<file path="src/rtl/cam_frame_writer.sv">
// Camera-to-framebuffer writer: assembles 2-byte pixels, converts to RGB332, decimates,
// and emits registered write strobes plus per-frame status for the dual-port frame buffer.
module cam_frame_writer #(
    parameter int SCREEN_WIDTH  = 176,
    parameter int SCREEN_HEIGHT = 144,
    parameter int ADDR_W        = 15,
    parameter int H_DECIM       = 1,
    parameter int V_DECIM       = 1
) (
    input  logic              CLK,
    input  logic              RESET,
    input  logic [7:0]        D,
    input  logic              HREF,
    input  logic              VSYNC,
    input  logic              FMT,
    input  logic              CAPTURE_EN,
    output logic [7:0]        W_DATA,
    output logic [ADDR_W-1:0] W_ADDR,
    output logic              W_EN,
    output logic              FRAME_DONE,
    output logic [7:0]        FRAME_COUNT,
    output logic              LINE_OVF,
    output logic              FRAME_OVF
);

    localparam int XW = $clog2(SCREEN_WIDTH + 1);
    localparam int YW = $clog2(SCREEN_HEIGHT + 1);
    localparam int HW = (H_DECIM > 1) ? $clog2(H_DECIM) : 1;
    localparam int VW = (V_DECIM > 1) ? $clog2(V_DECIM) : 1;

    typedef enum logic [1:0] {IDLE, VBLANK, ACTIVE} state_t;

    state_t            state, state_nx;
    logic              fmt_q, cap_q;
    logic              phase, href_q, line_kept;
    logic [7:0]        b0_q;
    logic [XW-1:0]     x;
    logic [YW-1:0]     y;
    logic [ADDR_W-1:0] row_base;
    logic [HW-1:0]     hcnt;
    logic [VW-1:0]     vcnt;
    logic [1:0]        vld_pipe;
    logic [7:0]        wr_data;
    logic [ADDR_W-1:0] wr_addr;

    logic              frame_start, frame_end, byte_vld, line_end;
    logic              pix_done, pix_keep, pix_wr, x_full, y_full;
    logic [7:0]        pix_rgb;

    always_ff @(posedge CLK) begin
        if (RESET) state <= IDLE;
        else       state <= state_nx;
    end

    always_comb begin
        state_nx = state;
        case (state)
            IDLE:    if (VSYNC)  state_nx = VBLANK;
            VBLANK:  if (!VSYNC) state_nx = ACTIVE;
            ACTIVE:  if (VSYNC)  state_nx = VBLANK;
            default: state_nx = IDLE;
        endcase
    end

    // VSYNC has priority over HREF while active, so a frame end always discards the partial line.
    always_comb begin
        frame_start = (state == VBLANK) && !VSYNC;
        frame_end   = (state == ACTIVE) && VSYNC;
        byte_vld    = (state == ACTIVE) && !VSYNC && HREF;
        line_end    = (state == ACTIVE) && !VSYNC && !HREF && href_q;
        pix_done    = byte_vld && phase;
        x_full      = (x >= XW'(SCREEN_WIDTH));
        y_full      = (y >= YW'(SCREEN_HEIGHT));
        pix_keep    = pix_done && (hcnt == '0) && (vcnt == '0) && cap_q;
        pix_wr      = pix_keep && !x_full && !y_full;
        if (fmt_q) pix_rgb = {b0_q[3:1], D[7:5], D[3:2]};
        else       pix_rgb = {b0_q[7:5], b0_q[2:0], D[4:3]};
    end

    always_ff @(posedge CLK) begin
        if (RESET) begin
            fmt_q     <= 1'b0;
            cap_q     <= 1'b0;
            phase     <= 1'b0;
            href_q    <= 1'b0;
            line_kept <= 1'b0;
            b0_q      <= '0;
            x         <= '0;
            y         <= '0;
            row_base  <= '0;
            hcnt      <= '0;
            vcnt      <= '0;
            LINE_OVF  <= 1'b0;
            FRAME_OVF <= 1'b0;
        end else begin
            href_q <= HREF && (state == ACTIVE) && !VSYNC;
            if (frame_start) begin
                fmt_q     <= FMT;
                cap_q     <= CAPTURE_EN;
                phase     <= 1'b0;
                line_kept <= 1'b0;
                x         <= '0;
                y         <= '0;
                row_base  <= '0;
                hcnt      <= '0;
                vcnt      <= '0;
                LINE_OVF  <= 1'b0;
                FRAME_OVF <= 1'b0;
            end else if (byte_vld) begin
                phase <= ~phase;
                if (!phase) b0_q <= D;
                if (pix_done) begin
                    hcnt <= (hcnt == HW'(H_DECIM - 1)) ? '0 : hcnt + 1'b1;
                    if (pix_keep && y_full)
                        FRAME_OVF <= 1'b1;
                    else if (pix_keep && x_full)
                        LINE_OVF <= 1'b1;
                    if (pix_wr) begin
                        x         <= x + 1'b1;
                        line_kept <= 1'b1;
                    end
                end
            end else if (line_end) begin
                // Odd trailing byte is dropped by forcing phase back to byte0.
                phase     <= 1'b0;
                x         <= '0;
                hcnt      <= '0;
                line_kept <= 1'b0;
                vcnt      <= (vcnt == VW'(V_DECIM - 1)) ? '0 : vcnt + 1'b1;
                if ((vcnt == '0) && line_kept) begin
                    y        <= y + 1'b1;
                    row_base <= row_base + ADDR_W'(SCREEN_WIDTH);
                end
            end
        end
    end

    // Two-stage write pipe: pixel captured on the byte1 edge, presented one edge later.
    always_ff @(posedge CLK) begin
        if (RESET) begin
            vld_pipe    <= '0;
            wr_data     <= '0;
            wr_addr     <= '0;
            W_DATA      <= '0;
            W_ADDR      <= '0;
            FRAME_DONE  <= 1'b0;
            FRAME_COUNT <= '0;
        end else begin
            vld_pipe <= {vld_pipe[0], pix_wr};
            if (pix_wr) begin
                wr_data <= pix_rgb;
                wr_addr <= row_base + ADDR_W'(x);
            end
            if (vld_pipe[0]) begin
                W_DATA <= wr_data;
                W_ADDR <= wr_addr;
            end
            FRAME_DONE <= frame_end && cap_q;
            if (frame_end && cap_q) FRAME_COUNT <= FRAME_COUNT + 8'd1;
        end
    end

    assign W_EN = vld_pipe[1];

endmodule

</file>
<file path="config.mk">
export PLATFORM = asap7
export DESIGN_NAME = cam_frame_writer
export DESIGN_NICKNAME = d
export VERILOG_FILES = /design/src/rtl/cam_frame_writer.sv
export SDC_FILE = /design/constraint.sdc
export NUM_CORES = 1
export LEC_CHECK = 0
export BUFFER_PORTS_ARGS = -buffer_cell BUFx2_ASAP7_75t_R
export CAP_MARGIN = 20
export CORE_MARGIN = 1
export CORE_UTILIZATION = 35
export CORNER = BC
export CTS_CLUSTER_DIAMETER = 25
export DETAILED_ROUTE_END_ITERATION = 10
export PLACE_DENSITY_LB_ADDON = 0.08
export SLEW_MARGIN = 20
export SYNTH_ARGS = -nofsm -noshare
export SYNTH_HDL_FRONTEND = slang
export SYNTH_SLANG_ARGS = --single-unit
</file>
<file path="constraint.sdc">
# times in ps, capacitances in fF
create_clock -name CLK -period 220 [get_ports CLK]
set_input_delay 11 -clock CLK [delete_from_list [all_inputs] [get_ports CLK]]
set_output_delay 11 -clock CLK [all_outputs]
set_load 2 [all_outputs]
</file>
==> results of run 1 <==
## final cells by class
class                      count  area share [%]
clock inverter                 4           0.738
tap                          100            3.78
multi-input combinational    302            40.6
inverter                      74            4.24
timing repair buffer         104            11.0
clock buffer                  12            1.74
sequential                   100            37.8
## power groups by stage
stage	registers [W]	logic [W]	clock network, W
after CTS	0.000686	0.0000463	0.000412
final	0.000686	0.0000467	0.000403
after detailed placement	0.000714	0.0000370	0
after floorplan	0.000713	0.0000288	0
after global placement	0.000714	0.0000369	0
after global routing	0.000686	0.0000494	0.000428
## state kept, by name (all words and copies together) (netlist names)
register	count
FRAME_COUNT	8
FRAME_DONE	1
FRAME_OVF	1
LINE_OVF	1
W_ADDR	15
W_DATA	8
b0_q	7
cap_q	1
fmt_q	1
href_q	1
line_kept	1
phase	1
row_base	11
state	2
vld_pipe	2
wr_addr	15
wr_data	8
x	8
y	8
## repair_timing
item / CTS / global route
setup endpoints to repair: 1 / 0
hold buffers: 24 / 2
endpoints found under the hold margin: 20 / 2
resized for setup: 1 / 0
## cell families (layout without fill, tap and decap cells)
group	after synthesis	after routing	synth area share, %
AND/OR/NAND/NOR	178	178	24.6
buffers and inverters	107	194	8.76
AO/OA/AOI/OAI	105	105	18.1
flip-flops	100	100	44.0
XOR/XNOR	15	15	3.63
adder cells (fa/ha/maj)	4	4	0.903
## stage by stage
step | worst slack, ps | std cells | hold WS [ps] | TNS (ps) | total power [W]
finish | 7.71 | 696 | 3.40 | 0 | 0.00114
global route | 1.07 | 696 | 0.653 | 0 | 0.00116
CTS | 7.07 | 694 | 0.822 | 0 | 0.00114
detailed placement | -4.58 | 654 | 33.6 | -4.58 | 0.000751
global placement | -1.72 | 654 | 33.5 | -1.72 | 0.000751
floorplan | -6.32 | 509 | 22.1 | -6.32 | 0.000742
## Yosys cell counts, types with 8 or more instances
master | instances | area, um2
AND3x1 | 21 | 1.84
OAI21x1 | 13 | 1.52
BUFx2 | 27 | 1.97
DFFHQNx1 | 100 | 29.2
OA21x2 | 14 | 1.43
AND4x1 | 8 | 0.816
OR3x1 | 16 | 1.40
INVx1 | 73 | 3.19
XNOR2x2 | 8 | 1.28
NOR2x1 | 16 | 1.40
AND2x2 | 20 | 1.75
OA211x2 | 53 | 6.18
OR2x2 | 16 | 1.40
AO21x1 | 11 | 0.962
NAND2x1 | 57 | 4.99
OR4x1 | 11 | 1.12
## worst max-delay path, delay by kind of cell (launching register included)
family,cells,cell delay (ps)
AO/OA/AOI/OAI,3,80
flip-flops,1,40
buffers and inverters,2,28
adder cells (fa/ha/maj),1,21
AND/OR/NAND/NOR,2,41
## path summary, 6_finish.rpt
path	startpoint	end	slack (ps)	cells past startpoint
worst max register to register	x[4]	wr_addr[14]	8	8
worst min register to register	wr_data[5]	wr_data[5]	42	1
worst max-delay path	x[4]	wr_addr[14]	8	8
worst min-delay path	FMT	fmt_q	3	4
## metal layers
layer  part of all wire [%]  global-route usage, %  vias up  routed length (um)
M1                        -                      -     1864                   -
M2                       46                   13.6     2338                 513
M3                       45                   10.8      142                 501
M4                      4.9                   1.42       36                  54
M5                      3.6                   2.41        0                  40
M6                        0                      0        0                   0
M7                        0                      0        -                   0
==> results.txt, run 1 <==
----------------------------------------------------
[Route]
  Per-cell via count in the routed design ... 6.29
  Number of DRC violations after detailed routing ... 0
  Vias after detailed routing ... 4380
  Antenna viol nets, final ... 0
  Aggregate routed wire length ... 1110 um
  Number of violations reported at the end of detailed-routing iteration 0 ... 54
  WL/cell ... 1.59 um
  First-pass detailed-route iteration total ... 4

[Pwr]
  Net switching power ... 0.000273 W
  Sequential group share of total power ... 60.4%
  Share of total power in combinational logic ... 4.1%
  Relative contribution of the clock network to total power ... 35.5%
  Largest voltage drop on the vdd net ... 4.12 mV
  Sw Ratio ... 24.0%
  Pwr dens ... 14700 nW/um2
  Leakage power figure ... 52.1 nW
  Power Internal ... 0.000863 W

[Synthesis]
  Synth Flop Type ... DFFHQNx1
  Post-synth net total ... 524
  Part of the Yosys area used for sequential elements ... 44.0%
  Count of warnings emitted by yosys ... 1
  Synthesized netlist cell count ... 509
  Per-instance average area after synthesis ... 0.130 um2
  Post-Syn Area ... 66.2 um2
  Fraction of registers with async set or reset after synthesis ... 0%
  Post-synthesis sequential element count ... 100
  Number of distinct standard cells referenced by the synthesized netlist ... 33

[Floorplanning]
  Initial cell density of the core ... 35.8%
  Site Rows ... 50
  Top-Level Pins ... 49
  Total Die Area ... 248 um2
  Core area ... 185 um2
  Die width ... 15.8 um
  Height of the die ... 15.8 um

[Finish]
  Design area ... 77.1 um2
  Diode insertion count for antenna repair ... 0
  Most frequent cells in the layout ... 100 x DFFHQNx1, 75 x BUFx2, 72 x INVx1, 57 x NAND2x1, 53 x OA211x2
  Final core utilization ... 41.6%
  Multi-input combinational cell area ... 31.3 um2
  Fillers ... 958
  Most common cell after layout, fill and taps aside ... DFFHQNx1
  Syn-to-layout area delta ... 16.4%
  Fraction of final layout cells with drive strength greater than 1 ... 41.8%
  Combined flip-flop and latch cell area ... 29.2 um2
  # nets final ... 606

[Clock tree]
  Clock latency of the later-clocked register in the worst-skew pair ... 50 ps
  CTS Sinks ... 100
  Number of levels in the clock H-tree ... 3
  TritonCTS clock tree ... built
  Setup bufs post-CTS ... 0
  CTS Buf Count ... 9
  CTS clock-pin slew for the worst setup and hold paths ... 23 ps
  Maximum clock path buffer count ... 2
  CTS Root Buffer Type ... BUFx4

[Placement]
  Estimated wirelength of the detail-placed design ... 789 um
  Count of input and output buffers ... 48
  Placer congestion estimate ... 0.531
  Area after detailed placement ... 73.2 um2

[Critical path]
  Crit-path max cell delay ... 40 ps
  Element type at the critical path start ... flop
  Crit. End Element ... flop
  Worst-path fanout max ... 8
  Critical path start-end classification ... flop to flop
  Arrival time of data at the critical path endpoint ... 260 ps
  Series of cell instances along the critical path ... OR2x2 > INVx2 > FAx1 > OA22x2 > AO221x2 > BUFx3 > OR3x1 > AO32x1
  Critical Path Slowest Stage Cell ... DFFHQNx1
  Required time of the worst setup path ... 268 ps

[STA]
  Final number of max-transition violations ... 0
  Finish-stage setup viols ... 0
  Relative slew margins ... 69.4%
  Final worst path period share ... 96.5%
  RSZ-0062 raised after global routing ... no
  Maximum clock frequency ... 4710 MHz
  Actual slew at the worst max-slew pin ... 97.9 ps
  Clock skew ... 3.99 ps
  Final Hold Viols ... 0
  Post-route minimum period ... 212 ps

[Global route]
  Pin count of the biggest net entering global routing ... 65
  First-pass GRT wire length ... 1900 um
  Vias in the first global route ... 4265
  Overall global routing resource usage ... 5.78%
  Overflow left after global routing ... 0

[Min path]
  Min-Delay Path Class ... input port to flop

[Flow run]
  Reported max-cap violation count ... 0

[Run status]
  Status ... complete, no violations

----------------------------------------------------
Note: power is estimated with default switching activity, not from simulation.
==> run 2, diff against run 1 <==
BUFFER_PORTS_ARGS = -buffer_cell BUFx3_ASAP7_75t_R   (was -buffer_cell BUFx2_ASAP7_75t_R)
==> run 2 against run 1 <==
Compared with the run above: clock skew up 1.4 ps; combinational power up 5.6%; non-clock buffer count up 2; global-route usage up 0.099 points; die area unchanged; via count down 0.27%; hold slack worse by 1.6 ps; critical path type unchanged; highest routed layer unchanged.
==> results.txt, run 2 (same netlist as run 1, synthesis figures left out) <==
----------------------------------------------------
[Floorplanning]
  Top-Level Pins ... 49 (unchanged)
  Core area ... 185 um2 (unchanged)
  Total Die Area ... 248 um2 (unchanged)
  Initial cell density of the core ... 35.8% (unchanged)
  Die width ... 15.8 um (unchanged)
  Site Rows ... 50 (unchanged)
  Height of the die ... 15.8 um (unchanged)

[Critical path]
  Element type at the critical path start ... flop (unchanged)
  Critical path start-end classification ... flop to flop (unchanged)
  Required time of the worst setup path ... 265 ps (was 268 ps)
  Crit. End Element ... flop (unchanged)
  Worst-path fanout max ... 15 (was 8)
  Arrival time of data at the critical path endpoint ... 255 ps (was 260 ps)
  Startpoint of the most critical register-to-register path ... state[1] (was x[4])
  Critical path startpoint ... state[1] (was x[4])

[Finish]
  Most common cell after layout, fill and taps aside ... DFFHQNx1 (unchanged)
  Fraction of final layout cells with drive strength greater than 1 ... 42.0% (was 41.8%)
  Largest registers ... W_ADDR (15), wr_addr (15), row_base (11) (unchanged)
  Design area ... 77.7 um2 (was 77.1 um2)
  Most frequent cells in the layout ... 100 x DFFHQNx1, 73 x BUFx3, 72 x INVx1, 57 x NAND2x1, 53 x OA211x2 (was 100 x DFFHQNx1, 75 x BUFx2, 72 x INVx1, 57 x NAND2x1, 53 x OA211x2)
  Syn-to-layout area delta ... 17.4% (was 16.4%)
  Fillers ... 944 (was 958)
  Final core utilization ... 42.0% (was 41.6%)
  # nets final ... 608 (was 606)
  Diode insertion count for antenna repair ... 0 (unchanged)

[Route]
  Per-cell via count in the routed design ... 6.26 (was 6.29)
  Number of DRC violations after detailed routing ... 0 (unchanged)
  WL/cell ... 1.62 um (was 1.59 um)
  Number of violations reported at the end of detailed-routing iteration 0 ... 81 (was 54)
  Vias after detailed routing ... 4368 (was 4380)
  First-pass detailed-route iteration total ... 3 (was 4)
  Antenna viol nets, final ... 0 (unchanged)
  Aggregate routed wire length ... 1130 um (was 1110 um)

[Pwr]
  Pwr dens ... 14900 nW/um2 (was 14700 nW/um2)
  Largest voltage drop on the vdd net ... 3.52 mV (was 4.12 mV)
  Leakage power figure ... 53.6 nW (was 52.1 nW)

[Global route]
  Overall global routing resource usage ... 5.88% (was 5.78%)
  Overflow left after global routing ... 0 (unchanged)
  Vias in the first global route ... 4221 (was 4265)
  First-pass GRT wire length ... 1910 um (was 1900 um)
  Pin count of the biggest net entering global routing ... 62 (was 65)

[Clock tree]
  CTS Sinks ... 100 (unchanged)
  Number of levels in the clock H-tree ... 3 (unchanged)
  Clock latency of the later-clocked register in the worst-skew pair ... 52 ps (was 50 ps)
  CTS clock-pin slew for the worst setup and hold paths ... 26 ps (was 23 ps)
  Maximum clock path buffer count ... 2 (unchanged)
  CTS Root Buffer Type ... BUFx4 (unchanged)
  TritonCTS clock tree ... built (unchanged)
  CTS Buf Count ... 9 (unchanged)

[STA]
  Relative slew margins ... 69.5% (was 69.4%)
  Setup_tns ... 0 ps (unchanged)
  Final worst path period share ... 95.5% (was 96.5%)
  Finish-stage setup viols ... 0 (unchanged)
  Clock skew ... 5.37 ps (was 3.99 ps)
  Final number of max-transition violations ... 0 (unchanged)
  Actual slew at the worst max-slew pin ... 97.5 ps (was 97.9 ps)
  RSZ-0062 raised after global routing ... no (unchanged)
  Final Hold Viols ... 0 (unchanged)
  Maximum clock frequency ... 4760 MHz (was 4710 MHz)
  Setup slack of the critical path after layout ... 9.87 ps (was 7.71 ps)
  Post-route minimum period ... 210 ps (was 212 ps)
  Min Hold Slack ... 1.81 ps (was 3.40 ps)

[Flow run]
  Reported max-cap violation count ... 0 (unchanged)

[Placement]
  Count of input and output buffers ... 48 (unchanged)
  Area after detailed placement ... 73.9 um2 (was 73.2 um2)
  DP Worst Slack ... -2.54 ps (was -4.58 ps)
  Placer congestion estimate ... 0.530 (was 0.531)
  Estimated wirelength of the detail-placed design ... 810 um (was 789 um)

[Min path]
  Min-delay src ... RESET (was FMT)
  Min-Delay Path Class ... input port to flop (unchanged)

[Run status]
  Status ... complete, no violations (unchanged)

----------------------------------------------------
[run 2: cell type report]
cell class                 instances  area, um2  share of cell area [%]
multi-input combinational        302       31.3                    40.3
sequential                       100       29.2                    37.5
timing repair buffer             106       9.23                    11.9
inverter                          74       3.27                    4.20
tap                              100       2.92                    3.75
clock buffer                      14       1.65                    2.12
clock inverter                     2      0.175                   0.225
[run 2: metrics by stage]
| step | std cells | power [W] |
|---|---|---|
| floorplan | 509 | 0.000742 |
| finish | 698 | 0.00116 |
| detailed placement | 655 | 0.000754 |
| global route | 698 | 0.00119 |
| global placement | 655 | 0.000754 |
| CTS | 696 | 0.00117 |
[run 2: critical path, cell delays in order, from the launching register on]
cell and delay (ps):
DFFHQNx1 53, INVx1 17, AND4x2 30, BUFx3 17, NAND2x1 32, NAND2x1 16
OA211x2 21, BUFx2 13
[run 2: routing by layer]
metal / wire length (um) / vias to the layer above / track usage, % / part of all wire, %
M1: - / 1868 / - / -
M2: 538 / 2343 / 14.0 / 48
M3: 502 / 121 / 10.7 / 44
M4: 53 / 36 / 1.90 / 4.7
M5: 36 / 0 / 2.26 / 3.2
M6: 0 / 0 / 0 / 0
M7: 0 / - / 0 / 0
[run 2: final timing paths]
path / endpoint / slack, ps / cells past startpoint
worst max-delay path: b0_q[1] / 10 / 7
worst max register to register: b0_q[1] / 10 / 7
worst min-delay path: FRAME_DONE / 2 / 4
worst min register to register: wr_data[7] / 40 / 1
[run 2: repair_timing]
item,CTS,global route
gates resized for setup,0,1
endpoints found under the setup margin,0,1
setup buffers,0,0
endpoints found under the hold margin,20,2
hold buffers,25,2
[run 2: power breakdown]
| part | internal (W) | total (W) | leakage (nW) | switching (W) |
|---|---|---|---|---|
| registers | 0.000683 | 0.000686 | 16.5 | 0.00000351 |
| logic | 0.0000239 | 0.0000493 | 35.7 | 0.0000254 |
| clock network | 0.000188 | 0.000421 | 1.45 | 0.000233 |
| total | 0.000894 | 0.00116 | 53.6 | 0.000262 |
==> run 3, diff against run 2 <==
CORE_UTILIZATION = 50   (was 35)
==> run 3 against run 2 <==
Compared with the run above: clock skew shrank 1.7 ps; sequential power is essentially flat; design area shrank 1.0%; power grew 3.5%; non-clock buffer count shrank 8; utilization grew 17 points; critical path depth grew 2; maximum frequency shrank 0.64%; die area shrank 26%; highest routed layer unchanged; global-route usage grew 1.5 points; critical endpoint is now wr_addr[10]; critical path type unchanged.
==> results.txt, run 3 (same netlist as run 1, synthesis figures left out) <==
----------------------------------------------------
[Clock tree]
  Maximum clock path buffer count ... 2 (unchanged)
  CTS clock-pin slew for the worst setup and hold paths ... 22 ps (was 26 ps)
  CTS Root Buffer Type ... BUFx4 (unchanged)
  Clock latency of the later-clocked register in the worst-skew pair ... 50 ps (was 52 ps)
  CTS Buf Count ... 9 (unchanged)
  Number of levels in the clock H-tree ... 3 (unchanged)
  CTS Sinks ... 100 (unchanged)
  TritonCTS clock tree ... built (unchanged)
  Setup bufs post-CTS ... 0 (unchanged)

[Placement]
  Estimated wirelength of the detail-placed design ... 740 um (was 810 um)
  Placer congestion estimate ... 0.515 (was 0.530)
  DP Worst Slack ... 3.78 ps (was -2.54 ps)
  Count of input and output buffers ... 48 (unchanged)

[Critical path]
  Setup slack, reg-to-reg ... 9 ps (was 10 ps)
  Element type at the critical path start ... flop (unchanged)
  Critical path startpoint ... x[4] (was state[1])
  Startpoint of the most critical register-to-register path ... x[4] (was state[1])
  Critical path start-end classification ... flop to flop (unchanged)
  Worst Reg-to-Reg Cells ... 9 (was 7)
  Arrival time of data at the critical path endpoint ... 259 ps (was 255 ps)
  Worst-path fanout max ... 10 (was 15)
  Required time of the worst setup path ... 268 ps (was 265 ps)
  Crit. End Element ... flop (unchanged)
  Critical R2R Capture ... wr_addr[10] (was b0_q[1])

[Global route]
  Overflow left after global routing ... 0 (unchanged)
  Vias in the first global route ... 4111 (was 4221)
  First-pass GRT wire length ... 1770 um (was 1910 um)
  Overall global routing resource usage ... 7.34% (was 5.88%)
  Pin count of the biggest net entering global routing ... 61 (was 62)

[Route]
  Number of DRC violations after detailed routing ... 0 (unchanged)
  Routed wire length on M3 ... 459 um (was 502 um)
  M4 wirelength from detailed routing ... 68 um (was 53 um)
  WL/cell ... 1.53 um (was 1.62 um)
  First-pass detailed-route iteration total ... 4 (was 3)
  Aggregate routed wire length ... 1030 um (was 1130 um)
  Per-cell via count in the routed design ... 6.54 (was 6.26)
  Number of violations reported at the end of detailed-routing iteration 0 ... 93 (was 81)
  Vias after detailed routing ... 4410 (was 4368)
  M2 WL ... 461 um (was 538 um)
  Antenna viol nets, final ... 0 (unchanged)

[Finish]
  Most common cell after layout, fill and taps aside ... DFFHQNx1 (unchanged)
  Combined flip-flop and latch cell area ... 29.2 um2 (unchanged)
  # nets final ... 600 (was 608)
  Multi-input combinational cell area ... 31.3 um2 (about the same)
  Most frequent cells in the layout ... 100 x DFFHQNx1, 72 x INVx1, 66 x BUFx3, 57 x NAND2x1, 53 x OA211x2 (was 100 x DFFHQNx1, 73 x BUFx3, 72 x INVx1, 57 x NAND2x1, 53 x OA211x2)
  Fillers ... 756 (was 944)
  Fraction of final layout cells with drive strength greater than 1 ... 41.0% (was 42.0%)
  Diode insertion count for antenna repair ... 0 (unchanged)
  Largest registers ... W_ADDR (15), wr_addr (15), row_base (11) (unchanged)
  Syn-to-layout area delta ... 16.2% (was 17.4%)

[Floorplanning]
  Top-Level Pins ... 49 (unchanged)
  Site Rows ... 42 (was 50)
  Height of the die ... 13.5 um (was 15.8 um)
  Core area ... 130 um2 (was 185 um2)
  Initial cell density of the core ... 51.0% (was 35.8%)
  Die width ... 13.5 um (was 15.8 um)
  Total Die Area ... 182 um2 (was 248 um2)

[STA]
  Finish-stage setup viols ... 0 (unchanged)
  RSZ-0062 raised after global routing ... no (unchanged)
  Maximum clock frequency ... 4730 MHz (was 4760 MHz)
  Min Hold Slack ... 3.22 ps (was 1.81 ps)
  Clock skew ... 3.71 ps (was 5.37 ps)
  Actual slew at the worst max-slew pin ... 97.8 ps (was 97.5 ps)
  Final Hold Viols ... 0 (unchanged)
  Relative slew margins ... 69.4% (was 69.5%)
  Post-route minimum period ... 211 ps (was 210 ps)
  Final number of max-transition violations ... 0 (unchanged)
  Final worst path period share ... 96.1% (was 95.5%)
  Setup slack of the critical path after layout ... 8.51 ps (was 9.87 ps)

[Pwr]
  Power Internal ... 0.000940 W (was 0.000894 W)
  Leakage power figure ... 53.2 nW (was 53.6 nW)
  Share of total power in combinational logic ... 3.9% (was 4.3%)
  Relative contribution of the clock network to total power ... 38.7% (was 36.4%)
  Sw Ratio ... 21.4% (was 22.6%)
  Pwr dens ... 15500 nW/um2 (was 14900 nW/um2)
  Net switching power ... 0.000256 W (was 0.000262 W)
  Largest voltage drop on the vdd net ... 6.82 mV (was 3.52 mV)
  Sequential group share of total power ... 57.4% (was 59.4%)

[Flow run]
  Reported max-cap violation count ... 0 (unchanged)

[Run status]
  Status ... complete, no violations (unchanged)

[Min path]
  Min-Delay Path Class ... input port to flop (unchanged)
  Capture endpoint of the worst hold path ... b0_q[0] (was FRAME_DONE)
  Hold path cells ... 4 (unchanged)
  Min-delay src ... D[0] (was RESET)

----------------------------------------------------
==> run 3: worst max-delay path, cell delays in order (launching register included) <==
cell      delay (ps)
DFFHQNx1          40
OR2x2             22
INVx2              8
FAx1              21
AO21x1            23
AO221x1           24
BUFx6f            17
NOR2x2             9
XNOR2x2           25
OA211x2           21
==> run 3: cell type report <==
class | instances | share of cell area (%)
timing repair buffer | 98 | 11.2
inverter | 74 | 4.25
sequential | 100 | 37.9
multi-input combinational | 302 | 40.7
clock buffer | 15 | 2.67
tap | 84 | 3.18
clock inverter | 1 | 0.0948
==> run 3: worst max path at each step <==
stage	slack [ps]	to
floorplan	-6	wr_addr[10]
global placement	7	wr_addr[10]
detailed placement	4	wr_addr[10]
CTS	9	wr_addr[10]
global route	0.2	wr_addr[10]
finish	9	wr_addr[10]
==> run 3: power by group through the flow <==
| stage | Sequential (W) | Clock, W | Combinational, W |
|---|---|---|---|
| floorplan | 0.000713 | 0 | 0.0000288 |
| global placement | 0.000714 | 0 | 0.0000377 |
| detailed placement | 0.000714 | 0 | 0.0000378 |
| CTS | 0.000686 | 0.000468 | 0.0000474 |
| global route | 0.000686 | 0.000487 | 0.0000495 |
| finish | 0.000686 | 0.000462 | 0.0000472 |
==> run 3: repair_timing <==
| action | 4_1_cts | 5_1_grt |
|---|---|---|
| resized for setup | 0 | 0 |
| hold buffers | 25 | 0 |
| hold endpoints to repair | 22 | 0 |
==> run 3: stage by stage <==
stage / instances / utilization, % / instance area, um2 / total power, W / TNS [ps]
finish: 674 / 59.3 / 76.9 / 0.00120 / 0
global route: 674 / 59.3 / 76.9 / 0.00122 / 0
CTS: 674 / 59.3 / 76.9 / 0.00120 / 0
detailed placement: 633 / 56.2 / 73.0 / 0.000752 / 0
global placement: 633 / 56.2 / 73.0 / 0.000752 / 0
floorplan: 509 / - / 66.4 / 0.000742 / -6.32
==> run 3: layer usage <==
| metal | vias to the layer above | GRT usage (%) | part of all wire (%) |
|---|---|---|---|
| M5 | 0 | 3.28 | 3.9 |
| M4 | 36 | 2.23 | 6.6 |
| M1 | 1852 | - | - |
| M6 | 0 | 0 | 0 |
| M7 | - | 0 | 0 |
| M3 | 162 | 13.2 | 45 |
| M2 | 2360 | 17.5 | 45 |
